## src/rtl/mux2_rr_arbiter_pkg.sv

```systemverilog
// Shared definitions for the two-channel round-robin arbiter slice.
package mux_pkg;

  localparam logic SEL_D0 = 1'b0;
  localparam logic SEL_D1 = 1'b1;
  localparam int   MUX_W  = 2;

  typedef enum logic {
    EMPTY = 1'b0,
    FULL  = 1'b1
  } state_t;

endpackage

```

## src/rtl/mux2_rr_arbiter_if.sv

```systemverilog
// Valid/ready bundle for mux2_rr_arbiter: two input channels, one registered output.
interface mux2_rr_arbiter_if
  import mux_pkg::*;
#(
  parameter int WIDTH = MUX_W
);

  logic [WIDTH-1:0] d0;
  logic             d0_valid;
  logic             d0_ready;
  logic [WIDTH-1:0] d1;
  logic             d1_valid;
  logic             d1_ready;
  logic [WIDTH-1:0] out;
  logic             out_valid;
  logic             out_ready;
  logic             sel;

  // master: sources d0/d1 and consumes out
  modport master (
    output d0, d0_valid, d1, d1_valid, out_ready,
    input  d0_ready, d1_ready, out, out_valid, sel
  );

  modport slave (
    input  d0, d0_valid, d1, d1_valid, out_ready,
    output d0_ready, d1_ready, out, out_valid, sel
  );

endinterface

```

## src/rtl/mux2_rr_arbiter_grant.sv

```systemverilog
// rr_grant2: combinational two-requester round-robin grant; last = previous winner.
module rr_grant2 (
  input  logic [1:0] req,
  input  logic       last,
  input  logic       en,
  output logic [1:0] gnt
);

  // A contested request goes to the channel that did not win last time.
  always_comb begin
    gnt    = '0;
    gnt[0] = en & req[0] & (~req[1] | last);
    gnt[1] = en & req[1] & (~req[0] | ~last);
  end

endmodule

```

## src/rtl/mux2_rr_arbiter.sv

```systemverilog
// Two-channel round-robin arbiter with a one-entry registered output stage.
// Optional MUX2_RR_ARBITER_STATS_EN adds saturating per-channel grant counters.
module mux2_rr_arbiter
  import mux_pkg::*;
#(
  parameter int WIDTH = MUX_W
) (
  input  logic        clk,
  input  logic        rst_n,
  mux2_rr_arbiter_if.slave bus
`ifdef MUX2_RR_ARBITER_STATS_EN
  ,
  output logic [7:0]  gnt_cnt0,
  output logic [7:0]  gnt_cnt1
`endif
);

  state_t     state;
  state_t     state_nx;
  logic       last_grant;
  logic [1:0] gnt;
  logic       can_load;
  logic       load;
  logic       winner;

  // Gated by rst_n so no input is acknowledged while reset is asserted.
  always_comb begin
    can_load = rst_n & ((state == EMPTY) | bus.out_ready);
  end

  rr_grant2 u_grant (
    .req  ({bus.d1_valid, bus.d0_valid}),
    .last (last_grant),
    .en   (can_load),
    .gnt  (gnt)
  );

  always_ff @(posedge clk or negedge rst_n) begin
    if (!rst_n) state <= EMPTY;
    else        state <= state_nx;
  end

  always_comb begin
    state_nx = state;
    case (state)
      EMPTY:   if (load) state_nx = FULL;
      FULL:    if (bus.out_ready && !load) state_nx = EMPTY;
      default: state_nx = EMPTY;
    endcase
  end

  always_comb begin
    load          = |gnt;
    winner        = gnt[1] ? SEL_D1 : SEL_D0;
    bus.d0_ready  = gnt[0];
    bus.d1_ready  = gnt[1];
    bus.out_valid = (state == FULL);
  end

  always_ff @(posedge clk or negedge rst_n) begin
    if (!rst_n) begin
      bus.out    <= '0;
      bus.sel    <= SEL_D0;
      last_grant <= SEL_D1;
    end else if (load) begin
      bus.out    <= (winner == SEL_D1) ? bus.d1 : bus.d0;
      bus.sel    <= winner;
      last_grant <= winner;
    end
  end

`ifdef MUX2_RR_ARBITER_STATS_EN
  always_ff @(posedge clk or negedge rst_n) begin
    if (!rst_n) begin
      gnt_cnt0 <= '0;
      gnt_cnt1 <= '0;
    end else begin
      if (gnt[0] && gnt_cnt0 != '1) gnt_cnt0 <= gnt_cnt0 + 8'd1;
      if (gnt[1] && gnt_cnt1 != '1) gnt_cnt1 <= gnt_cnt1 + 8'd1;
    end
  end
`endif

endmodule
```

## src/flat_wrapper.sv

```systemverilog
// flat-port wrapper written by rule: the top's interface ports become plain ports
module mux2_rr_arbiter_flat import mux_pkg::*;
#(
  parameter int WIDTH = MUX_W
)
  (clk, rst_n, bus_d0, bus_d0_valid, bus_d1, bus_d1_valid, bus_out_ready, bus_d0_ready, bus_d1_ready, bus_out, bus_out_valid, bus_sel);
  mux2_rr_arbiter_if #(.WIDTH(WIDTH)) bus_i ();
  input  logic clk;
  input  logic rst_n;
  input wire logic [$bits(bus_i.d0)-1:0] bus_d0;
  input wire logic [$bits(bus_i.d0_valid)-1:0] bus_d0_valid;
  input wire logic [$bits(bus_i.d1)-1:0] bus_d1;
  input wire logic [$bits(bus_i.d1_valid)-1:0] bus_d1_valid;
  input wire logic [$bits(bus_i.out_ready)-1:0] bus_out_ready;
  output wire logic [$bits(bus_i.d0_ready)-1:0] bus_d0_ready;
  output wire logic [$bits(bus_i.d1_ready)-1:0] bus_d1_ready;
  output wire logic [$bits(bus_i.out)-1:0] bus_out;
  output wire logic [$bits(bus_i.out_valid)-1:0] bus_out_valid;
  output wire logic [$bits(bus_i.sel)-1:0] bus_sel;
  assign bus_i.d0 = bus_d0;
  assign bus_i.d0_valid = bus_d0_valid;
  assign bus_i.d1 = bus_d1;
  assign bus_i.d1_valid = bus_d1_valid;
  assign bus_i.out_ready = bus_out_ready;
  assign bus_d0_ready = bus_i.d0_ready;
  assign bus_d1_ready = bus_i.d1_ready;
  assign bus_out = bus_i.out;
  assign bus_out_valid = bus_i.out_valid;
  assign bus_sel = bus_i.sel;
  mux2_rr_arbiter #(.WIDTH(WIDTH)) u_core (.clk(clk), .rst_n(rst_n), .bus(bus_i));
endmodule
```

## config.mk

```make
export PLATFORM = asap7
export DESIGN_NAME = mux2_rr_arbiter_flat
export DESIGN_NICKNAME = d
export VERILOG_FILES = /design/src/rtl/mux2_rr_arbiter_pkg.sv /design/src/rtl/mux2_rr_arbiter_if.sv /design/src/rtl/mux2_rr_arbiter_grant.sv /design/src/rtl/mux2_rr_arbiter.sv /design/src/flat_wrapper.sv
export SDC_FILE = /design/constraint.sdc
export NUM_CORES = 1
export LEC_CHECK = 0
export ABC_AREA = 1
export BUFFER_PORTS_ARGS = -buffer_cell BUFx4_ASAP7_75t_R
export CAP_MARGIN = 20
export CORE_AREA = 1 1 5.1 5.3
export CORNER = TC
export CTS_BUF_LIST = BUFx4_ASAP7_75t_R BUFx8_ASAP7_75t_R
export DETAILED_ROUTE_END_ITERATION = 10
export DIE_AREA = 0 0 6.1 6.3
export GPL_TIMING_DRIVEN = 0
export PLACE_DENSITY_LB_ADDON = 0.12
export RECOVER_POWER = 50
export SYNTH_ARGS = -nofsm -noshare
export SYNTH_HDL_FRONTEND = slang
export SYNTH_SLANG_ARGS = --single-unit
```

## constraint.sdc

```tcl
# times in ps, capacitances in fF
create_clock -name clk -period 264 [get_ports clk]
set_input_delay 39.6 -clock clk [delete_from_list [all_inputs] [get_ports clk]]
set_output_delay 39.6 -clock clk [all_outputs]
set_load 5 [all_outputs]
```

==> run summary, run 1 <==
Status: complete, no violations
First-pass GRT wire length: 161 um
Share of layout cells above drive strength 1: 0.394
Drt initial violations: 0
Asr flop ratio synth: 1.00
Via count: 399
Synth warnings: 1
Mapped Cells: 39
Fin Clk Skew: 0.832 ps
Vias in the first global route: 413
Worst IR Drop VDD: 3610 uV
Site Rows: 15
Critical path startpoint category: register
Hold_ws: 7.70 ps
Die Footprint: 38.4 sq um
Ranking of synthesized cells by area: DFFASRHQNx1 39%, OAI21x1 22%, INVx1 8.2%
Synth Flop Type: DFFASRHQNx1
Die width: 6.10 um
Worst-path fanout max: 4
Reg-to-Reg Start: u_core.bus.out_valid
Reg2Reg Setup Slack: 56 ps
Endpoints failing setup: 0
Avg WL per Cell: 0.906 um
CTS buffer count: 3
HPWL after DPL: 74.7 um
FF+latch count, synth: 5
Vias per cell: 4.16
Clk buf depth: 2
Worst-skew pair later-pin latency: 44 ps
Worst Hold Class: in -> async
Number of max-cap violations: 0
IO Pins: 15
Actual slew at the worst max-slew pin: 51.2 ps
R2R cell count: 6
All-layer global routing usage: 0.0337
Clk root buf: BUFx4
Number of port buffers: 14
CP Capture Type: output pin
# H-tree levels: 1
# DRC: 0
Setup TNS: 0 ps
Tot Pwr: 0.000114 W
Core Util, Final: 0.496
Fin. max-slew vios: 0
CTS sink cnt: 5
Clock Pin Slew Worst Setup and Hold Paths: 11 ps
Antenna-violating nets left: 0
Yosys top cell area share: 0.393
Detailed Route WL: 87 um
Largest net degree at the start of global routing: 7
Unrepaired setup endpoints after global routing: false
Starting Density: 0.294
Slew HR: 0.840
Req. time, crit path: 224 ps
Minimum clock period: 255 ps
Post-synthesis sequential area ratio: 0.393
Synthesized area: 4.83 sq um
Layout overhead on the synthesized area: 68.6%
Count of different cell masters after synthesis: 11
Syn avg cell area: 0.124 sq um
Power per cell area: 14,000 nW/um^2
CTS tree: built
CP arrival: 215 ps
Class of the most critical setup path: reg -> out
Die H: 6.30 um
Period Utilization, post-route: 0.966
Routability cong.: 0.463
Static leakage: 5.65 nW
Yosys top cell by area: DFFASRHQNx1
Fillcell total: 97
Core area: 16.4 sq um
Final count of hold timing violations: 0
Nets: 76
# diodes: 0
Gr ovfl total: 0
Pre-Repair DR Iteration Count: 1
Reg-to-Reg End: u_core.bus.out[1]
Peak Freq: 3920 MHz
Commonest cells in the netlist: 9 x INVx1, 9 x OAI21x1, 5 x DFFASRHQNx1
power by group:
part,switching (W),total (W),internal (W)
sequential,0.00000328,0.0000305,0.0000273
combinational,0.0000277,0.0000478,0.0000201
clock,0.00000918,0.0000360,0.0000268
total,0.0000402,0.000114,0.0000741
worst max path at each step:
stage / start / end / slack [ps] / depth (start not counted)
6_report: u_core.bus.out_valid / bus_d1_ready / 9 / 3
3_3_place_gp: u_core.bus.out_valid / bus_d1_ready / 33 / 3
3_5_place_dp: u_core.bus.out_valid / bus_d1_ready / 33 / 3
5_1_grt: u_core.bus.out_valid / bus_d1_ready / 0.09 / 3
2_1_floorplan: u_core.bus.out_valid / u_core.bus.out[0] / 53 / 5
4_1_cts: u_core.last_grant / bus_d1_ready / 0.6 / 3
layer usage:
layer	wire length [um]	global-route usage
M2	29	0.0639
M3	41	0.0594
M4	10	0.0310
M5	5	0.0141
M6	0	0
M7	0	0
cell usage in the layout, fill, tap and decap left out, drive strengths merged:
cell type  synthesis  final
TIEHI              1      5
DFFASRHQN          5      5
OAI21              9      9
BUF                0     23
NAND2              4      4
AOI21              3      3
AO21               2      2
NOR2               4      4
INV               11     11
worst max-delay path: stages (launching register included):
cell and delay [ps]:
DFFASRHQNx1 69, OAI21x1 34, NOR2x2 28, BUFx4 38
metrics by stage:
| stage | worst slack [ps] | std cells | instance area (sq um) |
|---|---|---|---|
| 2_1_floorplan | 52.7 | 43 | 5.00 |
| 3_3_place_gp | 33.4 | 87 | 7.30 |
| 3_5_place_dp | 33.1 | 87 | 7.30 |
| 4_1_cts | 0.593 | 94 | 7.96 |
| 5_1_grt | 0.0886 | 96 | 8.14 |
| 6_report | 8.97 | 96 | 8.14 |
state kept, by name, indices dropped and copies added, names as in the netlist:
signal and flops:
u_core.bus.out 2, u_core.bus.sel 1, u_core.bus.out_valid 1, u_core.last_grant 1
cell families after synthesis:
kind of cell    count (synthesis)  share of synthesized area
buf+inv                        11                      0.115
other cells                     1                    0.00906
compound gates                 14                      0.326
simple gates                    8                      0.157
flops                           5                      0.393
area by class of cell:
class / instances / area, sq um / share of cell area
flip-flops and latches: 5 / 1.90 / 0.233
inverters: 11 / 0.554 / 0.0681
well taps: 30 / 0.875 / 0.108
repair buffers: 19 / 1.85 / 0.228
clock buffers: 4 / 0.408 / 0.0502
multi-input cells: 22 / 2.33 / 0.287
tie cells: 5 / 0.219 / 0.0269
what timing repair did:
| item | 4_1_cts | 5_1_grt |
|---|---|---|
| setup buffers | 2 | 2 |
| setup endpoints to repair | 1 | 1 |
| pin swaps | 1 | 1 |
| hold buffers | 1 | 0 |
| gates resized for setup | 0 | 0 |
| endpoints found under the hold margin | 5 | 0 |
Note: power is estimated with default switching activity, not from simulation.
==> inputs of run 2 (changes only) <==
--- a/config.mk
+++ b/config.mk
@@ -5,7 +5,6 @@
 export SDC_FILE = /design/constraint.sdc
 export NUM_CORES = 1
 export LEC_CHECK = 0
-export ABC_AREA = 1
 export BUFFER_PORTS_ARGS = -buffer_cell BUFx4_ASAP7_75t_R
 export CAP_MARGIN = 20
 export CORE_AREA = 1 1 5.1 5.3
==> run 2 against run 1 <==
Synthesized area decreased by 18%; global-route usage about the same; count of clock-buffer cells in the layout unchanged; clock power about the same; routed wire length increased by 2.3%; clock skew increased by 0.099 ps; setup slack got worse by 1.0 ps; via count decreased by 20%.
==> run summary, run 2 <==
Fillcell total: 95 (-2.1%)
Clk root buf: BUFx4
Ranking of synthesized cells by area: DFFASRHQNx1 48%, OA22x2 7.4%, NOR2x1 6.6%
Antenna-violating nets left: 0 (unchanged)
Yosys top cell area share: 0.480 (+0.0870)
Die Footprint: 38.4 sq um (unchanged)
Req. time, crit path: 224 ps (about the same)
Avg WL per Cell: 1.09 um (+20%)
IO Pins: 15 (unchanged)
All-layer global routing usage: 0.0339 (+0.000212)
Starting Density: 0.241 (-0.0533)
Setup TNS: 0 ps (unchanged)
Register area: 1.90 sq um (unchanged)
Max reg flops: 2 (unchanged)
Site Rows: 15 (unchanged)
Largest Register: u_core.bus.out
Clock Pin Slew Worst Setup and Hold Paths: 11 ps (about the same)
Max layer used: M5
Vias per cell: 3.91 (-5.8%)
Power per cell area: 16,800 nW/um^2 (+20%)
Class of the most critical setup path: reg -> out
Actual slew at the worst max-slew pin: 39.4 ps (-11.8 ps)
Pre-Repair DR Iteration Count: 2 (+1)
Synth Flop Type: DFFASRHQNx1
Die H: 6.30 um (unchanged)
Share of layout cells above drive strength 1: 0.519 (+0.125)
Minimum clock period: 256 ps (+1.02 ps)
R2R cell count: 5 (-1)
Clk buf depth: 2 (unchanged)
Die width: 6.10 um (unchanged)
Gr ovfl total: 0 (unchanged)
Reg2Reg Setup Slack: 63 ps (+7 ps)
Most frequent cells in the layout: 18 x BUFx4, 5 x INVx1, 5 x DFFASRHQNx1, 5 x TIEHIx1, 3 x NOR2x1
M4 routed WL: 13 um (+30%)
CP Capture Type: output pin
Final count of hold timing violations: 0 (unchanged)
M3 routed WL: 40 um (-2.4%)
Asr flop ratio synth: 1.00 (unchanged)
FF+latch count, synth: 5 (unchanged)
Unrepaired setup endpoints after global routing: false
Static leakage: 5.11 nW (-9.7%)
Peak Freq: 3910 MHz (-0.40%)
# H-tree levels: 1 (unchanged)
Vias in the first global route: 365 (-12%)
Critical path startpoint category: register
Fin. max-slew vios: 0 (unchanged)
WL M2: 30 um (+3.4%)
Period Utilization, post-route: 0.970 (+0.00385)
Synthesized area: 3.95 sq um (-18%)
Endpoints failing setup: 0 (unchanged)
CTS tree: built
Drt initial violations: 12 (+12)
Largest net degree at the start of global routing: 9 (+2)
Syn avg cell area: 0.141 sq um (+14%)
Worst-path fanout max: 8 (+4)
Count of different cell masters after synthesis: 14 (+3)
First-pass GRT wire length: 153 um (-5.0%)
Multi-input logic area: 1.57 sq um (-33%)
Cells after DPL: 76 (-13%)
Fin Clk Skew: 0.932 ps (+0.0992 ps)
HPWL after DPL: 73.1 um (-2.1%)
Routability cong.: 0.494 (+6.8%)
Status: complete, no violations
Post-synthesis sequential area ratio: 0.480 (+0.0870)
Detailed Route WL: 89 um (+2.3%)
Nets: 62 (-18%)
CTS sink cnt: 5 (unchanged)
Number of port buffers: 14 (unchanged)
Most common cell after layout, fill and taps aside: BUFx4
# DRC: 0 (unchanged)
Worst Hold Class: in -> async
CTS buffer count: 3 (unchanged)
Slew HR: 0.877 (+0.0369)
Worst IR Drop VDD: 2250 uV (-38%)
Number of gates resized after cts: 0 (unchanged)
Commonest cells in the netlist: 5 x DFFASRHQNx1, 5 x INVx1, 3 x NOR2x1
Core area: 16.4 sq um (unchanged)
Synth warnings: 1 (unchanged)
Layout overhead on the synthesized area: 77.1%
Count of non-filler cells in the finished layout: 82 (-15%)
Number of max-cap violations: 0 (unchanged)
Via count: 321 (-20%)
CP arrival: 216 ps (about the same)
# diodes: 0 (unchanged)
Yosys top cell by area: DFFASRHQNx1
Mapped Cells: 28 (-28%)
Worst-skew pair later-pin latency: 45 ps (about the same)
## run 2: repair_timing
| item | 4_1_cts | 5_1_grt |
|---|---|---|
| hold endpoints to repair | 5 | 0 |
| setup endpoints to repair | 1 | 0 |
| setup buffers | 1 | 0 |
| hold buffers | 1 | 0 |
## run 2: routing by layer
layer,vias to the layer above,GRT usage
M1,130,-
M2,159,0.0568
M3,24,0.0627
M4,8,0.0252
M5,0,0.0239
M6,0,0
M7,-,0
## run 2: layout make-up
| type | count | area share |
|---|---|---|
| flip-flops and latches | 5 | 0.271 |
| repair buffers | 16 | 0.227 |
| multi-input cells | 15 | 0.225 |
| well taps | 30 | 0.125 |
| clock buffers | 4 | 0.0583 |
| inverters | 6 | 0.0417 |
| tie cells | 5 | 0.0313 |
| plain buffers | 1 | 0.0208 |
## run 2: kinds of logic (layout without fill, tap and decap cells)
kind of cell | after synthesis | in the layout | share of synthesized area
AOI/OAI and AO/OA | 8 | 8 | 0.229
buffers and inverters | 7 | 27 | 0.111
DFF | 5 | 5 | 0.480
other | 1 | 5 | 0.0111
and+or+nand+nor | 7 | 7 | 0.170
## run 2: through the flow
step | setup slack [ps] | hold slack (ps) | area, sq um | utilization | power, W
after floorplan | 60.2 | 12.9 | 4.13 | - | 0.0000644
after global placement | 49.2 | 40.0 | 6.43 | 0.392 | 0.0000802
after detailed placement | 47.9 | 40.3 | 6.43 | 0.392 | 0.0000810
after CTS | 6.23 | 7.00 | 7.00 | 0.427 | 0.000119
after global routing | 0.568 | 6.54 | 7.00 | 0.427 | 0.000123
final | 7.96 | 7.24 | 7.00 | 0.427 | 0.000118
## run 2: report_power, final
group	total (W)	internal [W]	switching [W]
Combinational	0.0000464	0.0000233	0.0000230
Sequential	0.0000354	0.0000301	0.00000530
Clock	0.0000361	0.0000268	0.00000928
Total	0.000118	0.0000802	0.0000376
## run 2: worst max-delay path: stages (launching register included)
cell and delay [ps]:
DFFASRHQNx1 69, NAND2x1 21, AND3x1 29, BUFx6f 22, BUFx4 31
## run 2: final timing paths
path / from / end
setup / recovery: u_core.last_grant / bus_d0_ready
hold / removal: rst_n / u_core.bus.out[0]
setup reg to reg: u_core.last_grant / u_core.bus.out[0]
hold reg to reg: u_core.bus.sel / u_core.bus.sel
max in group asynchronous: rst_n / u_core.last_grant
min in group clk: bus_d1[0] / u_core.bus.out[0]
==> inputs of run 3 (changes only) <==
==> constraint.sdc (replaced) <==
# times in ps, capacitances in fF
create_clock -name clk -period 260 [get_ports clk]
set_input_delay 39 -clock clk [delete_from_list [all_inputs] [get_ports clk]]
set_output_delay 39 -clock clk [all_outputs]
set_load 5 [all_outputs]
==> run 3 against run 2 <==
Routed wire length unchanged; sequential cell count unchanged; combinational power up 6.5%; sequential power about the same; power up 3.3%; cell count up 1.2%; clock power up 2%; largest cell class unchanged; largest power group unchanged.
==> run summary, run 3 (same netlist as run 2, synthesis figures left out) <==
Largest Register: u_core.bus.out
Worst-skew pair later-pin latency: 45 ps (about the same)
Setup WS post-layout: 6.65 ps (-1.31 ps)
Clk root buf: BUFx4
CTS sink cnt: 5 (unchanged)
Count of non-filler cells in the finished layout: 83 (+1.2%)
Die width: 6.10 um (unchanged)
Antenna-violating nets left: 0 (unchanged)
Vias in the first global route: 365 (unchanged)
IO Pins: 15 (unchanged)
Fin. max-slew vios: 0 (unchanged)
All-layer global routing usage: 0.0339 (unchanged)
Reg-to-Reg Start: u_core.bus.out_valid
Cells after DPL: 76 (unchanged)
Worst IR Drop VDD: 2290 uV (+1.6%)
Detailed Route WL: 89 um (unchanged)
Max reg flops: 2 (unchanged)
Slew HR: 0.888 (+0.0112)
Power per cell area: 17,200 nW/um^2 (+2.1%)
R2R cell count: 5 (unchanged)
Routability cong.: 0.494 (unchanged)
Setup TNS: 0 ps (unchanged)
Status: complete, no violations
# H-tree levels: 1 (unchanged)
Most common cell after layout, fill and taps aside: BUFx4
Vias per cell: 3.83 (-2.1%)
Static leakage: 5.21 nW (+2.0%)
CP arrival: 214 ps (-2 ps)
Via count: 318 (-0.93%)
Minimum clock period: 253 ps
Endpoints failing setup: 0 (unchanged)
M3 routed WL: 39 um (-2.5%)
Starting Density: 0.241 (unchanged)
WL M2: 30 um (unchanged)
Final count of hold timing violations: 0 (unchanged)
Number of gates resized after cts: 0 (unchanged)
Fin Clk Skew: 0.949 ps (+0.0179 ps)
Drt initial violations: 8 (-4)
Nets: 63 (+1.6%)
Clock Pin Slew Worst Setup and Hold Paths: 11 ps (about the same)
Share of layout cells above drive strength 1: 0.528 (+0.00907)
M4 routed WL: 13 um (unchanged)
CTS tree: built
Avg WL per Cell: 1.07 um (-1.2%)
Critical path startpoint category: register
First-pass GRT wire length: 153 um (unchanged)
Period Utilization, post-route: 0.974
Core area: 16.4 sq um (unchanged)
Number of port buffers: 14 (unchanged)
Class of the most critical setup path: reg -> out
Worst-path fanout max: 8 (unchanged)
Site Rows: 15 (unchanged)
Number of max-cap violations: 0 (unchanged)
Unrepaired setup endpoints after global routing: false
Most frequent cells in the layout: 18 x BUFx4, 5 x INVx1, 5 x DFFASRHQNx1, 5 x TIEHIx1, 3 x NOR2x1
# diodes: 0 (unchanged)
Worst Hold Class: in -> async
Die Footprint: 38.4 sq um (unchanged)
Pre-Repair DR Iteration Count: 2 (unchanged)
Layout overhead on the synthesized area: 79.3%
CTS buffer count: 3 (unchanged)
Clk buf depth: 2 (unchanged)
Peak Freq: 3950 MHz
Actual slew at the worst max-slew pin: 35.8 ps (-3.57 ps)
Req. time, crit path: 221 ps (-3 ps)
Fillcell total: 98 (+3.2%)
Largest net degree at the start of global routing: 9 (unchanged)
CP Capture Type: output pin
Reg-to-Reg End: u_core.bus.out[0]
HPWL after DPL: 73.1 um (unchanged)
Reg2Reg Setup Slack: 62 ps (-2 ps)
# DRC: 0 (unchanged)
Place WS: 45.1 ps (-2.80 ps)
Die H: 6.30 um (unchanged)
Gr ovfl total: 0 (unchanged)
run 3: layer usage:
layer  global-route usage  vias to the layer above  share of wire
M1                      -                      132              -
M2                 0.0568                      156           0.34
M3                 0.0627                       22           0.44
M4                 0.0252                        8           0.15
M5                 0.0239                        0          0.056
M6                      0                        0              0
M7                      0                        -              0
run 3: final cells by class:
class	instances	area (sq um)	area share
multi-input cells	15	1.57	0.222
inverters	6	0.292	0.0412
flip-flops and latches	5	1.90	0.267
repair buffers	17	1.68	0.237
plain buffers	1	0.146	0.0206
tie cells	5	0.219	0.0309
well taps	30	0.875	0.123
clock buffers	4	0.408	0.0576
run 3: worst max path at each step:
stage,cells after the start,end,start,slack (ps)
5_1_grt,4,bus_d0_ready,u_core.bus.out_valid,0.6
3_3_place_gp,5,bus_d0_ready,rst_n,46
2_1_floorplan,5,u_core.bus.out[0],u_core.bus.out_valid,56
3_5_place_dp,5,bus_d0_ready,rst_n,45
4_1_cts,4,bus_d0_ready,u_core.last_grant,3
6_report,4,bus_d0_ready,u_core.bus.out_valid,7
run 3: critical path, cell delays in order, from the launching register on:
cell and delay (ps):
DFFASRHQNx1 58, OA21x2 30, AND3x1 28, BUFx6f 22, BUFx4 30
run 3: what timing repair did:
item	4_1_cts	5_1_grt
setup buffers	1	1
setup endpoints to repair	1	2
hold buffers	1	0
gates cloned	0	0
hold endpoints to repair	5	0
run 3: through the flow:
stage | power [W] | instance area [sq um] | util | hold WS [ps]
final | 0.000122 | 7.09 | 0.432 | 6.58
after global routing | 0.000127 | 7.09 | 0.432 | 5.94
after CTS | 0.000121 | 7.00 | 0.427 | 6.40
after detailed placement | 0.0000823 | 6.43 | 0.392 | 39.7
after global placement | 0.0000815 | 6.43 | 0.392 | 39.4
after floorplan | 0.0000654 | 4.13 | - | 12.3
run 3: where the power goes:
group          internal, W   total, W  switching, W  leakage [nW]
Combinational    0.0000253  0.0000494     0.0000241          3.83
Clock            0.0000272  0.0000367    0.00000946         0.477
Sequential       0.0000305  0.0000357    0.00000515         0.903
Total            0.0000830   0.000122     0.0000387          5.21
